===== config.mk =====
export PLATFORM = asap7
export DESIGN_NAME = dsp_psum_drain
export DESIGN_NICKNAME = d
export VERILOG_FILES = /design/src/rtl/hakutpu_pkg.sv /design/src/rtl/dsp_psum_drain_fifo.sv /design/src/rtl/dsp_psum_drain.sv
export SDC_FILE = /design/constraint.sdc
export NUM_CORES = 1
export LEC_CHECK = 0
export ABC_CLOCK_PERIOD_IN_PS = 1881
export BUFFER_PORTS_ARGS = -buffer_cell BUFx2_ASAP7_75t_R
export CORE_MARGIN = 1.2
export CORE_UTILIZATION = 60
export CORNER = BC
export CTS_BUF_LIST = BUFx16f_ASAP7_75t_R
export DETAILED_ROUTE_END_ITERATION = 6
export GPL_ROUTABILITY_DRIVEN = 1
export PLACE_DENSITY = 0.81
export SLEW_MARGIN = 5
export SYNTH_ARGS = -nofsm -noshare
export SYNTH_HDL_FRONTEND = slang
export SYNTH_HIERARCHICAL = 1
export SYNTH_MINIMUM_KEEP_SIZE = 0
export SYNTH_SLANG_ARGS = --single-unit

===== constraint.sdc =====
# times in ps, capacitances in fF
create_clock -name clk -period 1881 [get_ports clk]
set_clock_uncertainty 20 [all_clocks]
set_input_delay 94.05 -clock clk [delete_from_list [all_inputs] [get_ports clk]]
set_output_delay 94.05 -clock clk [all_outputs]
set_load 2 [all_outputs]

===== src/rtl/hakutpu_pkg.sv =====
// Constants and arithmetic helpers shared by the DSP wrapper and the
// drain/requant blocks.
package hakutpu_pkg;

  localparam int HK_P_WIDTH   = 48;
  localparam int HK_OUT_WIDTH = 32;

  localparam logic signed [HK_P_WIDTH:0] HK_ONE = 1;

  typedef struct packed {
    logic                         sat;
    logic signed [HK_P_WIDTH:0]   val;
  } rss_t;

  // Round half toward +inf, arithmetic shift, then clamp to a signed ow-bit range.
  // The extra headroom bit keeps the rounding add from wrapping.
  function automatic rss_t round_shift_sat(input logic signed [HK_P_WIDTH-1:0] x,
                                           input logic [5:0] sh,
                                           input int ow);
    logic signed [HK_P_WIDTH:0] ext;
    logic signed [HK_P_WIDTH:0] hi;
    logic signed [HK_P_WIDTH:0] lo;
    rss_t r;
    ext = {x[HK_P_WIDTH-1], x};
    if (sh != 6'd0) ext = ext + (HK_ONE << (sh - 6'd1));
    ext = ext >>> sh;
    hi = (HK_ONE << (ow - 1)) - HK_ONE;
    lo = -hi - HK_ONE;
    r.sat = 1'b0;
    r.val = ext;
    if (ext > hi) begin
      r.sat = 1'b1;
      r.val = hi;
    end else if (ext < lo) begin
      r.sat = 1'b1;
      r.val = lo;
    end
    return r;
  endfunction

endpackage


===== src/rtl/dsp_psum_drain_fifo.sv =====
// Synchronous result FIFO with occupancy count; push and pop may coincide at any
// fill level, including full.
module psum_fifo #(
  parameter int WIDTH = 32,
  parameter int DEPTH = 4
) (
  input  logic                     clk,
  input  logic                     rst,
  input  logic                     push,
  input  logic [WIDTH-1:0]         wdata,
  input  logic                     pop,
  output logic [WIDTH-1:0]         rdata,
  output logic [$clog2(DEPTH):0]   count
);

  localparam int AW = $clog2(DEPTH);
  localparam int CW = AW + 1;
  localparam logic [CW-1:0] FULL = CW'(DEPTH);

  logic [WIDTH-1:0] mem [DEPTH];
  logic [AW-1:0]    wr_ptr;
  logic [AW-1:0]    rd_ptr;
  logic             do_push;
  logic             do_pop;

  always_comb begin
    do_pop  = pop && (count != '0);
    do_push = push && ((count != FULL) || do_pop);
  end

  always_ff @(posedge clk) begin
    if (do_push) mem[wr_ptr] <= wdata;
  end

  always_ff @(posedge clk) begin
    if (rst) begin
      wr_ptr <= '0;
      rd_ptr <= '0;
      count  <= '0;
    end else begin
      if (do_push) wr_ptr <= wr_ptr + AW'(1);
      if (do_pop)  rd_ptr <= rd_ptr + AW'(1);
      case ({do_push, do_pop})
        2'b10:   count <= count + CW'(1);
        2'b01:   count <= count - CW'(1);
        default: count <= count;
      endcase
    end
  end

  assign rdata = mem[rd_ptr];

endmodule


===== src/rtl/dsp_psum_drain.sv =====
// Accumulates groups of DSP partial sums, rounds/shifts/saturates each group
// result, and drains results through a FIFO over valid/ready.
module dsp_psum_drain
  import hakutpu_pkg::*;
#(
  parameter int P_WIDTH    = HK_P_WIDTH,
  parameter int OUT_WIDTH  = HK_OUT_WIDTH,
  parameter int FIFO_DEPTH = 4,
  parameter int CNT_WIDTH  = 16
) (
  input  logic                        clk,
  input  logic                        rst,
  input  logic [CNT_WIDTH-1:0]        cfg_k_len,
  input  logic [5:0]                  cfg_shift,
  input  logic                        in_valid,
  output logic                        in_ready,
  input  logic signed [P_WIDTH-1:0]   in_p,
  output logic                        out_valid,
  input  logic                        out_ready,
  output logic signed [OUT_WIDTH-1:0] out_data,
  output logic                        busy,
  output logic                        sat_flag,
  output logic                        acc_ovf
);

  localparam int CW = $clog2(FIFO_DEPTH) + 1;

  logic signed [P_WIDTH-1:0] acc_p1;
  logic [CNT_WIDTH-1:0]      cnt_p1;
  logic [CNT_WIDTH-1:0]      k_lat;
  logic [5:0]                sh_lat;
  logic signed [P_WIDTH-1:0] s2_p2;
  logic [5:0]                sh_p2;
  logic                      vld_p2;

  logic                      take;
  logic                      first;
  logic                      last;
  logic [CNT_WIDTH-1:0]      k_eff;
  logic [5:0]                sh_eff;
  logic signed [P_WIDTH-1:0] acc_in;
  logic signed [P_WIDTH-1:0] sum;
  logic                      ovf;
  rss_t                      rs_p2;
  logic [CW-1:0]             fifo_count;
  logic [OUT_WIDTH-1:0]      fifo_rdata;

  function automatic rss_t round_sat(input logic signed [P_WIDTH-1:0] x,
                                     input logic [5:0] sh);
    return round_shift_sat(x, sh, OUT_WIDTH);
  endfunction

  // Group config is taken live on the first beat, then from the latched copy.
  always_comb begin
    take   = in_valid && in_ready;
    first  = (cnt_p1 == '0);
    k_eff  = first ? ((cfg_k_len == '0) ? CNT_WIDTH'(1) : cfg_k_len) : k_lat;
    sh_eff = first ? cfg_shift : sh_lat;
    last   = (cnt_p1 == (k_eff - CNT_WIDTH'(1)));
    acc_in = first ? '0 : acc_p1;
    sum    = acc_in + in_p;
    ovf    = (acc_in[P_WIDTH-1] == in_p[P_WIDTH-1]) && (sum[P_WIDTH-1] != in_p[P_WIDTH-1]);
  end

  // S1: accumulate; final beat hands the group sum to S2
  always_ff @(posedge clk) begin
    if (take && first) begin
      k_lat  <= k_eff;
      sh_lat <= cfg_shift;
    end
    if (take) acc_p1 <= sum;
    if (take && last) begin
      s2_p2 <= sum;
      sh_p2 <= sh_eff;
    end
  end

  always_ff @(posedge clk) begin
    if (rst) begin
      cnt_p1   <= '0;
      vld_p2   <= 1'b0;
      acc_ovf  <= 1'b0;
      sat_flag <= 1'b0;
    end else begin
      vld_p2 <= take && last;
      if (take) cnt_p1 <= last ? '0 : cnt_p1 + CNT_WIDTH'(1);
      if (take && ovf) acc_ovf <= 1'b1;
      if (vld_p2 && rs_p2.sat) sat_flag <= 1'b1;
    end
  end

  // S2: round/saturate and push; in_ready guarantees a free FIFO slot here
  always_comb rs_p2 = round_sat(s2_p2, sh_p2);

  psum_fifo #(
    .WIDTH (OUT_WIDTH),
    .DEPTH (FIFO_DEPTH)
  ) u_fifo (
    .clk   (clk),
    .rst   (rst),
    .push  (vld_p2),
    .wdata (rs_p2.val[OUT_WIDTH-1:0]),
    .pop   (out_valid && out_ready),
    .rdata (fifo_rdata),
    .count (fifo_count)
  );

  always_comb begin
    out_valid = (fifo_count != '0);
    out_data  = out_valid ? $signed(fifo_rdata) : '0;
    in_ready  = ((fifo_count + CW'(vld_p2)) < CW'(FIFO_DEPTH));
    busy      = (cnt_p1 != '0) || vld_p2 || out_valid;
  end

endmodule


Yosys cells after proc, flatten, opt, wreduce, memory -nomap -nowiden
Memories as Yosys holds them, arrays and structs flattened. A register that Yosys moved wholly into a read port is not among the register bits.
Index checks and enable logic that the tools add are counted.
Word-level totals
  memory bits (writable): 128
  input port bits: 74
  output and inout port bits: 37
  flip-flop bits (word level): 150
  memories kept: 1
  word-level logic and storage cells: 66
Memories
  u_fifo.mem: words 4, bits a word 32, rd ports 1, clocked after memory_dff 1, wr ports 1, line dsp_psum_drain_fifo.sv:20  | logic [WIDTH-1:0] mem [DEPTH];
Operators by class
  eq/ne operators: 6
  order comparisons: 3
  muxes and demuxes: 14
  shift operators: 2
  reduce and logical (&&, ||, !) cells: 18
  add/sub/neg operators: 10
Operators by type and width (count)
  50-bit two-way mux: 2
  48-bit by 49-bit adder with 49-bit output: 1
  49-bit by 32-bit greater-than comparator with 1-bit output (second input constant): 1
  49-bit by 32-bit < comparator with 1-bit output (second input constant): 1
  49-bit two-way mux: 1
  1-bit by 6-bit left shift with 49-bit output (first input constant): 1
  49-bit by 6-bit >>> shifter with 49-bit output: 1
  48-bit adder: 1
  16-bit two-way mux: 3
  48-bit two-way mux: 1
  16-bit logical NOT: 2
  32-bit two-way mux: 1
  16-bit by 1-bit adder with 16-bit output (second input constant): 1
  16-bit equality test: 1
  16-bit nonzero test: 1
  16-bit by 1-bit subtractor with 16-bit output (second input constant): 1
  1-bit logical AND: 9
  6-bit two-way mux: 1
  3-bit case mux with 2 select lines: 1
  6-bit nonzero test: 1
  6-bit by 1-bit subtractor with 6-bit output (second input constant): 1
  2-bit by 1-bit adder with 2-bit output (second input constant): 2
  2-bit two-way mux: 2
  3-bit by 1-bit adder with 3-bit output: 1
  12 further kinds: 15

Depth between registers and ports, before layout
Gate-level depths: netlist (run 1).
  depth in word-level cells: 9
  mapped depth: 30
  depth with buffers taken out: 23

By module
Netlist (run 1), hierarchy kept.
By module, submodules not included
  dsp_psum_drain: sequential area each 41.699 sq um, area each 347.660 sq um, times used 1, cells each 3042
  psum_fifo: sequential area each 39.949 sq um, area each 99.042 sq um, times used 1, cells each 810

Worst setup path before layout (run 1)
Ideal clock, no wire load.
  kind: flip-flop to flip-flop
  from: reg cnt_p1[13]
  to: reg acc_p1[45]
  slack: 1111.0 ps
  period minus slack after synthesis: 770.0 ps
  cell stages (with the launch flop): 30
  required time: 1850.9 ps
  library setup time: 10.1 ps
  arrival time: 739.9 ps
  buffers on the path: 6
  cell sequence: DFFHQNx1 -> BUFx2 -> AND4x1 -> AND5x1 -> AND2x2 -> BUFx2 -> BUFx2 -> BUFx2 -> BUFx2 -> NOR2x1 -> FAx1 -> INVx1 -> FAx1 -> FAx1 -> FAx1 -> AO221x1 -> OA21x2 -> OA21x2 -> AOI211x1 -> AO32x1 -> AO32x1 -> AO22x1 -> AO21x1 -> AO32x1 -> AO32x1 -> AO21x1 -> BUFx2 -> AO21x1 -> OR3x1 -> OA211x2
On the way
  cells in the longest elaborated chain, start to end: 3
RTL lines
  from (decl): line dsp_psum_drain.sv:29  | logic [CNT_WIDTH-1:0] cnt_p1;
  from (signal assigned): line dsp_psum_drain.sv:86  | if (take) cnt_p1 <= last ? '0 : cnt_p1 + CNT_WIDTH'(1);
  16-bit logical NOT: line dsp_psum_drain.sv:56  | first = (cnt_p1 == '0);
  48-bit two-way mux: line dsp_psum_drain.sv:60  | acc_in = first ? '0 : acc_p1;
  48-bit adder: line dsp_psum_drain.sv:61  | sum = acc_in + in_p;
  to (signal assigned): line dsp_psum_drain.sv:71  | if (take) acc_p1 <= sum;
  to (decl): line dsp_psum_drain.sv:28  | logic signed [P_WIDTH-1:0] acc_p1;
No other way between the ends.
A chain may end at the register's enable or synchronous reset.

==> qor.txt, run 1 <==
status: finished, final reports clean
DRC viols: 0
Antenna diodes: 0
setup violators final: 0
Routability Congestion: 0.669
FMAX: 1110 MHz
Routed Antenna Nets: 0
Yosys cell types: 54
Crit Path Class: register to register
Worst VDD drop: 1.33 mV
latest clock arrival within the worst-skew pair: 62 ps
worst reg2reg path startpoint: sh_p2[0]
FFs w/ async S/R, synth: 0%
Post-Syn Nets: 3930
Pwr Total: 0.729 mW
relative slew slack: 24.9%
DR iter-0 viols: 1214
worst path bufs/invs: 2
first-pass GRT wire length: 16.6 mm
post-detailed-routing wire length: 11.0 mm
Adder-Cell Fraction of Synth Area: 1.27%
Tcrit/Tclk final: 47.8%
via count of the first global-routing pass: 30700
XOR/XNOR Fraction of Synth Area: 7.65%
mean routed wirelength per cell: 2.79 µm
Die Wd: 29.7 µm
Avg Cell Area, Syn: 0.116 µm²
Sum Neg Setup Slack: 0 ps
core area: 735 µm²
worst hold start: acc_p1[1]
slowest cell on the critical path: NOR2x1
RSZ-0062 raised after global routing: false
Worst-path clk slew: 15 ps
CP top delay family: simple AND/OR/NAND/NOR gates
PnR worst setup slack: 982 ps
Leak: 325 nW
Die H: 29.7 µm
pre-CTS setup slack: 1023 ps
Yosys warning total: 33
Slew @ Worst Pin: 240 ps
IO Count: 111
most used cell, CP: OR5x1
critical path arrival: 927 ps
Critical Path Start Type: register
Final Util: 60.6%
Site Rows: 100
worst min-delay path category: register to register
slowest stage delay, CP: 97 ps
largest fanout on the critical path: 96
Clock Tree Buf Depth: 3
Post-DP HPWL: 8.03 mm
Vias/cell: 9.24
sequential-to-total area share from yosys stat: 18.3%
# port buffers: 110
#FFs+latches synth: 280
Req. time, crit path: 1909 ps
cts-stage hold buffer count: 0
H-tree Lvls: 1
critical path, cell by cell: BUFx6f -> NOR2x1 -> OR5x1 -> AOI22x1 -> OAI21x1 -> AND3x1 -> AND3x1 -> AO221x1 -> AO21x1 -> INVx3 -> NAND2x1 -> OA211x2 -> OR5x1 -> OR5x1 -> OA21x2 -> OAI21x1 -> AND4x1 -> AO21x2
DIE AREA: 881 µm²
worst hold margin: 18.2 ps
# clock sinks: 280
vias after detailed routing: 36500
worst setup path start: sh_p2[0]
global-route usage over all layers: 14.1%
Starting Density: 60.8%
Nets: 3766
largest net degree at the start of global routing: 97
CTS tree: done
postcts setup bufs: 0
Pre-Repair DR Iteration Count: 6
number of max-cap violations: 0
fraction of layout cells with a size suffix above 1: 36.1%
clock buffer count from CTS: 17
CP Capture Type: register
post-cts resize count: 0
area grow syn2layout: -0.287%
Synth Instances: 3852
Root Buffer Master: BUFx16f
crit path time final: 899 ps
compound-gate portion of the synthesized area: 35.0%
Main synth FF type: DFFHQNx1
Slew Viols, Final: 0
GRT overflow: 0
Fin. Hold Viols: 0
simple-gate share of the synthesized area: 29.0%
largest family of logic cells by synthesized area: compound AO/OA/AOI/OAI gates
Netlist Area Pre-Place: 447 µm²
Power Dens Cells: 1640 nW/µm²
[synth_stat cells (55+ instances only)]
cell type  count  share of area, %
AOI21x1       55               1.4
BUFx2        265               4.3
NAND2x1      201               3.9
XOR2x2        57               2.0
AND3x1       135               2.6
AO32x1        57               1.5
INVx1        278               2.7
AO21x1       419               8.2
XNOR2x2      154               5.5
OA21x2       237               5.4
AND2x2       219               4.3
DFFHQNx1     280                18
AND4x1       192               4.4
OR3x1        174               3.4
OR4x1         72               1.6
OAI21x1       85               2.2
AO21x2       100               2.3
OR2x2         94               1.8
NOR2x1       129               2.5
OA211x2      159               4.2
[where the power goes]
part           leakage, nW  internal [mW]  switching [mW]  total, mW
Clock                 6.36         0.0870          0.0886      0.176
Combinational          274          0.151           0.120      0.271
Sequential            44.8          0.261          0.0221      0.283
Total                  325          0.499           0.230      0.729
[path summary, 6_finish.rpt]
check,depth (start not counted),slack (ps),end
setup / recovery,18,982,u_fifo/mem[1][16]
hold / removal,1,18,acc_p1[1]
setup reg to reg,18,982,u_fifo/mem[1][16]
hold reg to reg,1,18,acc_p1[1]
[through the flow]
stage / area (µm²) / std cells
6_report: 445 / 3948
5_1_grt: 445 / 3948
4_1_cts: 445 / 3948
3_3_place_gp: 438 / 3920
2_1_floorplan: 447 / 3852
3_5_place_dp: 438 / 3920
[registers in the layout, indices dropped and copies added, names as in the netlist, named ones only]
| name | count |
|---|---|
| u_fifo/mem | 128 |
| acc_ovf | 1 |
| u_fifo/rd_ptr | 2 |
| sat_flag | 1 |
| vld_p2 | 1 |
| cnt_p1 | 16 |
| acc_p1 | 48 |
| u_fifo/count | 3 |
| k_lat | 16 |
| s2_p2 | 48 |
| u_fifo/wr_ptr | 2 |
| sh_p2 | 6 |
| sh_lat | 6 |
[layer usage]
layer | GRT usage [%] | vias to the layer above | part of all wire [%] | routed length [µm]
M3 | 29.5 | 2869 | 50 | 5450
M2 | 33.8 | 19700 | 35 | 3840
M4 | 2.74 | 235 | 13 | 1440
M1 | - | 13700 | - | -
M6 | 0 | 0 | 0.064 | 7
M7 | 0 | - | 0 | 0
M5 | 2.11 | 8 | 2.4 | 264
[placed cells by master, fill, tap and decap left out, types with 32 or more instances in the layout]
master | Yosys | layout
INVx1 | 278 | 277
OR2x2 | 94 | 94
OR4x1 | 72 | 72
AO22x1 | 44 | 44
MAJx2 | 37 | 37
NAND3x1 | 36 | 36
OR3x1 | 174 | 174
AND3x1 | 135 | 135
XNOR2x2 | 154 | 154
AND2x2 | 219 | 219
XOR2x2 | 57 | 57
NOR3x1 | 32 | 32
BUFx2 | 265 | 110
AND4x1 | 192 | 192
AOI211x1 | 36 | 36
NOR2x1 | 129 | 129
OAI21x1 | 85 | 85
AO32x1 | 57 | 57
AO221x1 | 36 | 36
DFFHQNx1 | 280 | 273
AOI21x1 | 55 | 55
OA211x2 | 159 | 159
OA21x2 | 237 | 237
OR5x1 | 39 | 39
AO21x2 | 100 | 100
AO21x1 | 419 | 419
NAND2x1 | 201 | 200
[cell type report]
cell class	count	area, µm²
well taps	251	7.32
inverters	285	12.7
flip-flops and latches	280	81.8
multi-input cells	2968	326
fillers	3958	289
clock buffers	17	5.45
repair buffers	136	10.4
clock inverters	11	2.11
[kinds of logic after synthesis]
family                   count (synthesis)
XOR/XNOR                               213
buffers and inverters                  604
AND/OR/NAND/NOR                       1353
flip-flops                             280
AO/OA/AOI/OAI                         1361
adder cells (fa/ha/maj)                 41
No activity file was read; power rests on OpenSTA's default activity.
==> run 2, diff against run 1 <==
ABC_CLOCK_PERIOD_IN_PS = 730   (was 1881)
CORE_UTILIZATION = 58   (was 60)
clock period = 730 ps   (was 1881 ps; I/O delays follow)
==> run 2 against run 1 <==
Effect of this change:
- the run now ends with max-slew violations unresolved
- clock-buffer cell count stayed put
- fmax is 32% higher
- global-route usage is 0.17 points higher
- non-clock buffer count is 120 higher
- total power grew to 2.6 times the previous value
- highest routed layer is now M7
==> qor.txt, run 2 (synthesis results as in run 1) <==
worst min-delay path category: input port to register
cts-stage hold buffer count: 88
core area: 763 µm²
status: finished, violations left
slowest cell on the critical path: DFFHQNx2
Antenna diodes: 0
Seq. cell area: 81.8 µm²
critical path, cell by cell: BUFx6f -> OR2x2 -> OR5x1 -> AOI211x1 -> AOI21x1 -> AO22x1 -> OR2x2 -> AO221x1 -> AO21x1 -> INVx3 -> NAND2x1 -> OA211x2 -> OR5x1 -> OR5x1 -> OA21x2 -> BUFx6f -> OAI21x1 -> AND4x1 -> AO21x2
relative slew slack: -2.70%
RSZ-0062 raised after global routing: false
worst setup path start: sh_p2[1]
Die Wd: 30.2 µm
area grow syn2layout: 1.90%
Sum Neg Setup Slack: 0 ps
Die H: 30.2 µm
Pre-Repair DR Iteration Count: 4
Worst-path clk slew: 15 ps
cells on worst reg2reg path: 19
Routed Antenna Nets: 0
Starting Density: 58.6%
Nets: 3886
Worst VDD drop: 2.58 mV
Leak: 335 nW
R2R Setup Slk: 51 ps
DR iter-0 viols: 1201
Critical Path Start Type: register
mean routed wirelength per cell: 2.77 µm
Tcrit/Tclk final: 93.1%
Slew Viols, Final: 45
DRC viols: 0
Slew @ Worst Pin: 329 ps
global-route usage over all layers: 14.3%
CP Capture Type: register
Power Dens Cells: 4170 nW/µm²
critical path arrival: 708 ps
Req. time, crit path: 759 ps
latest clock arrival within the worst-skew pair: 62 ps
FF-to-FF End: u_fifo/mem[3][17]
CTS tree: done
Largest register FFs: 128
placed cell area: 442 µm²
Biggest register: u_fifo/mem
crit path time final: 679 ps
most common cell after layout, fill and taps aside: AO21x1
most used cell, CP: OR5x1
GRT overflow: 0
# clock sinks: 280
# port buffers: 110
post-detailed-routing wire length: 11.3 mm
largest fanout on the critical path: 37
area of the multi-input gates: 326 µm²
largest net degree at the start of global routing: 140
Crit Path Class: register to register
postcts setup bufs: 0
design area: 455 µm²
Largest regs: u_fifo/mem x128, acc_p1 x48, s2_p2 x48
Vias/cell: 9.18
vias after detailed routing: 37400
FMAX: 1470 MHz
clock buffer count from CTS: 17
Post-DP HPWL: 8.26 mm
worst setup path endpoint: u_fifo/mem[3][17]
Routability Congestion: 0.664
worst hold margin: 4.87 ps
Site Rows: 102
commonest non-fill, non-tap cells in the layout: AO21x1, INVx1, DFFHQNx1
IO Count: 111
slowest stage delay, CP: 55 ps
Clock Tree Buf Depth: 3
setup violators final: 0
Root Buffer Master: BUFx16f
number of max-cap violations: 0
post-cts resize count: 0
fraction of layout cells with a size suffix above 1: 38.2%
first-pass GRT wire length: 17.0 mm
FILL cells: 3976
Final Util: 59.7%
failing checks: max-slew violations
DIE AREA: 909 µm²
worst reg2reg path startpoint: sh_p2[1]
H-tree Lvls: 1
Fin. Hold Viols: 0
via count of the first global-routing pass: 31600
[run 2: cell types whose count changed in the layout (fill, tap and decap cells not counted), moves of 2 or more]
cell          change
BUFx6f           +11
CKINVDCx6p67      -3
BUFx3            +20
BUFx2            +88
INVx2             +4
CKINVDCx5p33      -2
[run 2: stage by stage]
step / worst slack [ps] / total power [mW] / instances
floorplan: 0.0596 / 1.38 / 3852
global placement: 72.9 / 1.44 / 3956
detailed placement: 66.8 / 1.44 / 3956
CTS: 68.7 / 1.89 / 4073
global route: 43.0 / 1.94 / 4074
finish: 50.7 / 1.90 / 4074
[run 2: cell type report]
cell class	instances	area share, %
Clock buffer	17	1.20
Clock inverter	12	0.304
Inverter	285	2.79
Sequential cell	280	18.0
Timing Repair Buffer	256	4.50
Multi-Input combinational cell	2968	71.6
Tap cell	256	1.64
[run 2: worst min-delay path by stage]
| stage | startpoint | end | slack (ps) | cells after the start |
|---|---|---|---|---|
| 6_report | in_p[16] | acc_p1[16] | 5 | 4 |
| 5_1_grt | in_p[16] | acc_p1[16] | 3 | 4 |
| 4_1_cts | in_p[16] | acc_p1[16] | 0.3 | 4 |
| 3_5_place_dp | acc_p1[2] | acc_p1[2] | 18 | 1 |
| 3_3_place_gp | acc_p1[2] | acc_p1[2] | 18 | 1 |
| 2_1_floorplan | acc_p1[1] | acc_p1[1] | 17 | 1 |
[run 2: where the power goes]
group / leakage (nW) / switching (mW) / internal [mW]
registers: 44.8 / 0.0573 / 0.672
logic: 284 / 0.317 / 0.403
clock network: 6.33 / 0.227 / 0.223
[run 2: layer usage]
layer / track usage, % / wire length, µm
M4: 2.81 / 1610
M7: 0.0493 / 4
M6: 0 / 8
M3: 29.6 / 5510
M2: 33.8 / 3790
M5: 2.68 / 363
[run 2: worst max-delay path: cells and delay by family, from the launching register on]
| family | cells | cell delay, ps |
|---|---|---|
| buf+inv | 3 | 74 |
| compound gates | 9 | 261 |
| flops | 1 | 55 |
| simple gates | 7 | 219 |
==> run 3, diff against run 2 <==
PLACE_DENSITY = 0.8   (was 0.81)
==> run 3 against run 2 <==
Effect of this change:
- the flow now finishes without violations
- clock-buffer cell count rose by 2
- clock power rose by 8.0%
- sequential power about the same
- wire length about the same
- total power up 2.0%
- fmax is 0.38% higher
- sequential share of layout area down 0.058 points
- sequential cell count unchanged
- highest routed layer is now M6
==> qor.txt, run 3 (synthesis results as in run 1) <==
Worst-path clk slew: 16 ps
Tcrit/Tclk final: 92.7%
commonest non-fill, non-tap cells in the layout: AO21x1, INVx1, DFFHQNx1
mean routed wirelength per cell: 2.76 µm
Die Wd: 30.2 µm
Largest regs: u_fifo/mem x128, acc_p1 x48, s2_p2 x48
Leak: 336 nW
IO Count: 111
cts-stage hold buffer count: 99
postcts setup bufs: 0
largest net degree at the start of global routing: 141
DIE AREA: 909 µm²
H-tree Lvls: 1
largest fanout on the critical path: 52
Clock Tree Buf Depth: 3
Antenna diodes: 0
via count of the first global-routing pass: 32000
Vias/cell: 9.14
post-cts resize count: 0
CP Capture Type: register
Site Rows: 102
critical path arrival: 710 ps
first-pass GRT wire length: 17.1 mm
worst min-delay path category: input port to register
Root Buffer Master: BUFx16f
DR iter-0 viols: 1199
Nets: 3899
number of max-cap violations: 0
status: finished, final reports clean
Slew @ Worst Pin: 310 ps
Worst VDD drop: 2.57 mV
Crit Path Class: register to register
Largest register FFs: 128
vias after detailed routing: 37400
global-route usage over all layers: 14.3%
Post-DP HPWL: 8.27 mm
Die H: 30.2 µm
clock buffer count from CTS: 18
DRC viols: 0
# clock sinks: 280
Routed Antenna Nets: 0
FMAX: 1480 MHz
worst hold path stage count: 4
Slew Viols, Final: 0
most common cell after layout, fill and taps aside: AO21x1
fraction of layout cells with a size suffix above 1: 38.4%
Power Dens Cells: 4240 nW/µm²
setup violators final: 0
RSZ-0062 raised after global routing: false
Sum Neg Setup Slack: 0 ps
Fin. Hold Viols: 0
Final Util: 59.9%
GRT overflow: 0
Pre-Repair DR Iteration Count: 4
core area: 763 µm²
Req. time, crit path: 763 ps
relative slew slack: 2.97%
post-detailed-routing wire length: 11.3 mm
Starting Density: 58.6%
Critical Path Start Type: register
CTS tree: done
cells on worst reg2reg path: 19
crit path time final: 677 ps
# port buffers: 110
Routability Congestion: 0.651
area grow syn2layout: 2.23%
Biggest register: u_fifo/mem
latest clock arrival within the worst-skew pair: 65 ps
run 3: through the flow:
stage / setup WS, ps / std cells / hold WS [ps] / area, µm² / total power [mW]
CTS: 68.1 / 4088 / 0.0254 / 457 / 1.93
global placement: 73.3 / 3958 / 18.2 / 442 / 1.44
floorplan: 0.0596 / 3852 / 16.6 / 447 / 1.38
detailed placement: 68.0 / 3958 / 17.7 / 442 / 1.44
finish: 53.3 / 4088 / 4.19 / 457 / 1.94
global route: 42.3 / 4088 / 4.06 / 457 / 1.99
run 3: where the power goes:
group          leakage [nW]  internal (mW)  switching [mW]
logic                   284          0.404           0.318
registers              44.8          0.673          0.0572
clock network          7.03          0.249           0.237
total                   336           1.33           0.612
run 3: path summary, 6_finish.rpt:
check / slack [ps] / endpoint / start
worst min register to register: 19 / acc_p1[1] / acc_p1[1]
worst max register to register: 53 / u_fifo/mem[2][17] / sh_p2[0]
worst min-delay path: 4 / sat_flag / rst
worst max-delay path: 53 / u_fifo/mem[2][17] / sh_p2[0]
run 3: final cells by class:
class                   count  area [µm²]
multi-input cells        2968         326
fillers                  4020         306
well taps                 256        7.46
flip-flops and latches    280        81.8
repair buffers            268        21.2
clock buffers              19        6.09
inverters                 285        12.7
clock inverters            12        1.50
run 3: routing by layer:
metal | wire length, µm | track usage, % | vias to the layer above
M2 | 3790 | 33.5 | 20000
M3 | 5600 | 30.2 | 3076
M5 | 280 | 2.25 | 12
M1 | - | - | 14000
M7 | 0 | 0 | -
M6 | 15 | 0.110 | 0
M4 | 1600 | 3.29 | 267
run 3: worst max-delay path, stage by stage (launching register included):
cell and delay [ps]:
DFFHQNx2 51, BUFx6f 22, NOR2x1 43, AND4x1 42, XNOR2x2 39, AOI211x1 25
AND3x1 24, AOI221x1 26, OA211x2 42, AO21x1 19, OR4x1 28, OA31x2 22
AO21x1 25, OR5x1 33, OR5x1 35, OA21x2 36, BUFx3 30, OAI21x1 19
AND4x1 25, AO21x2 14
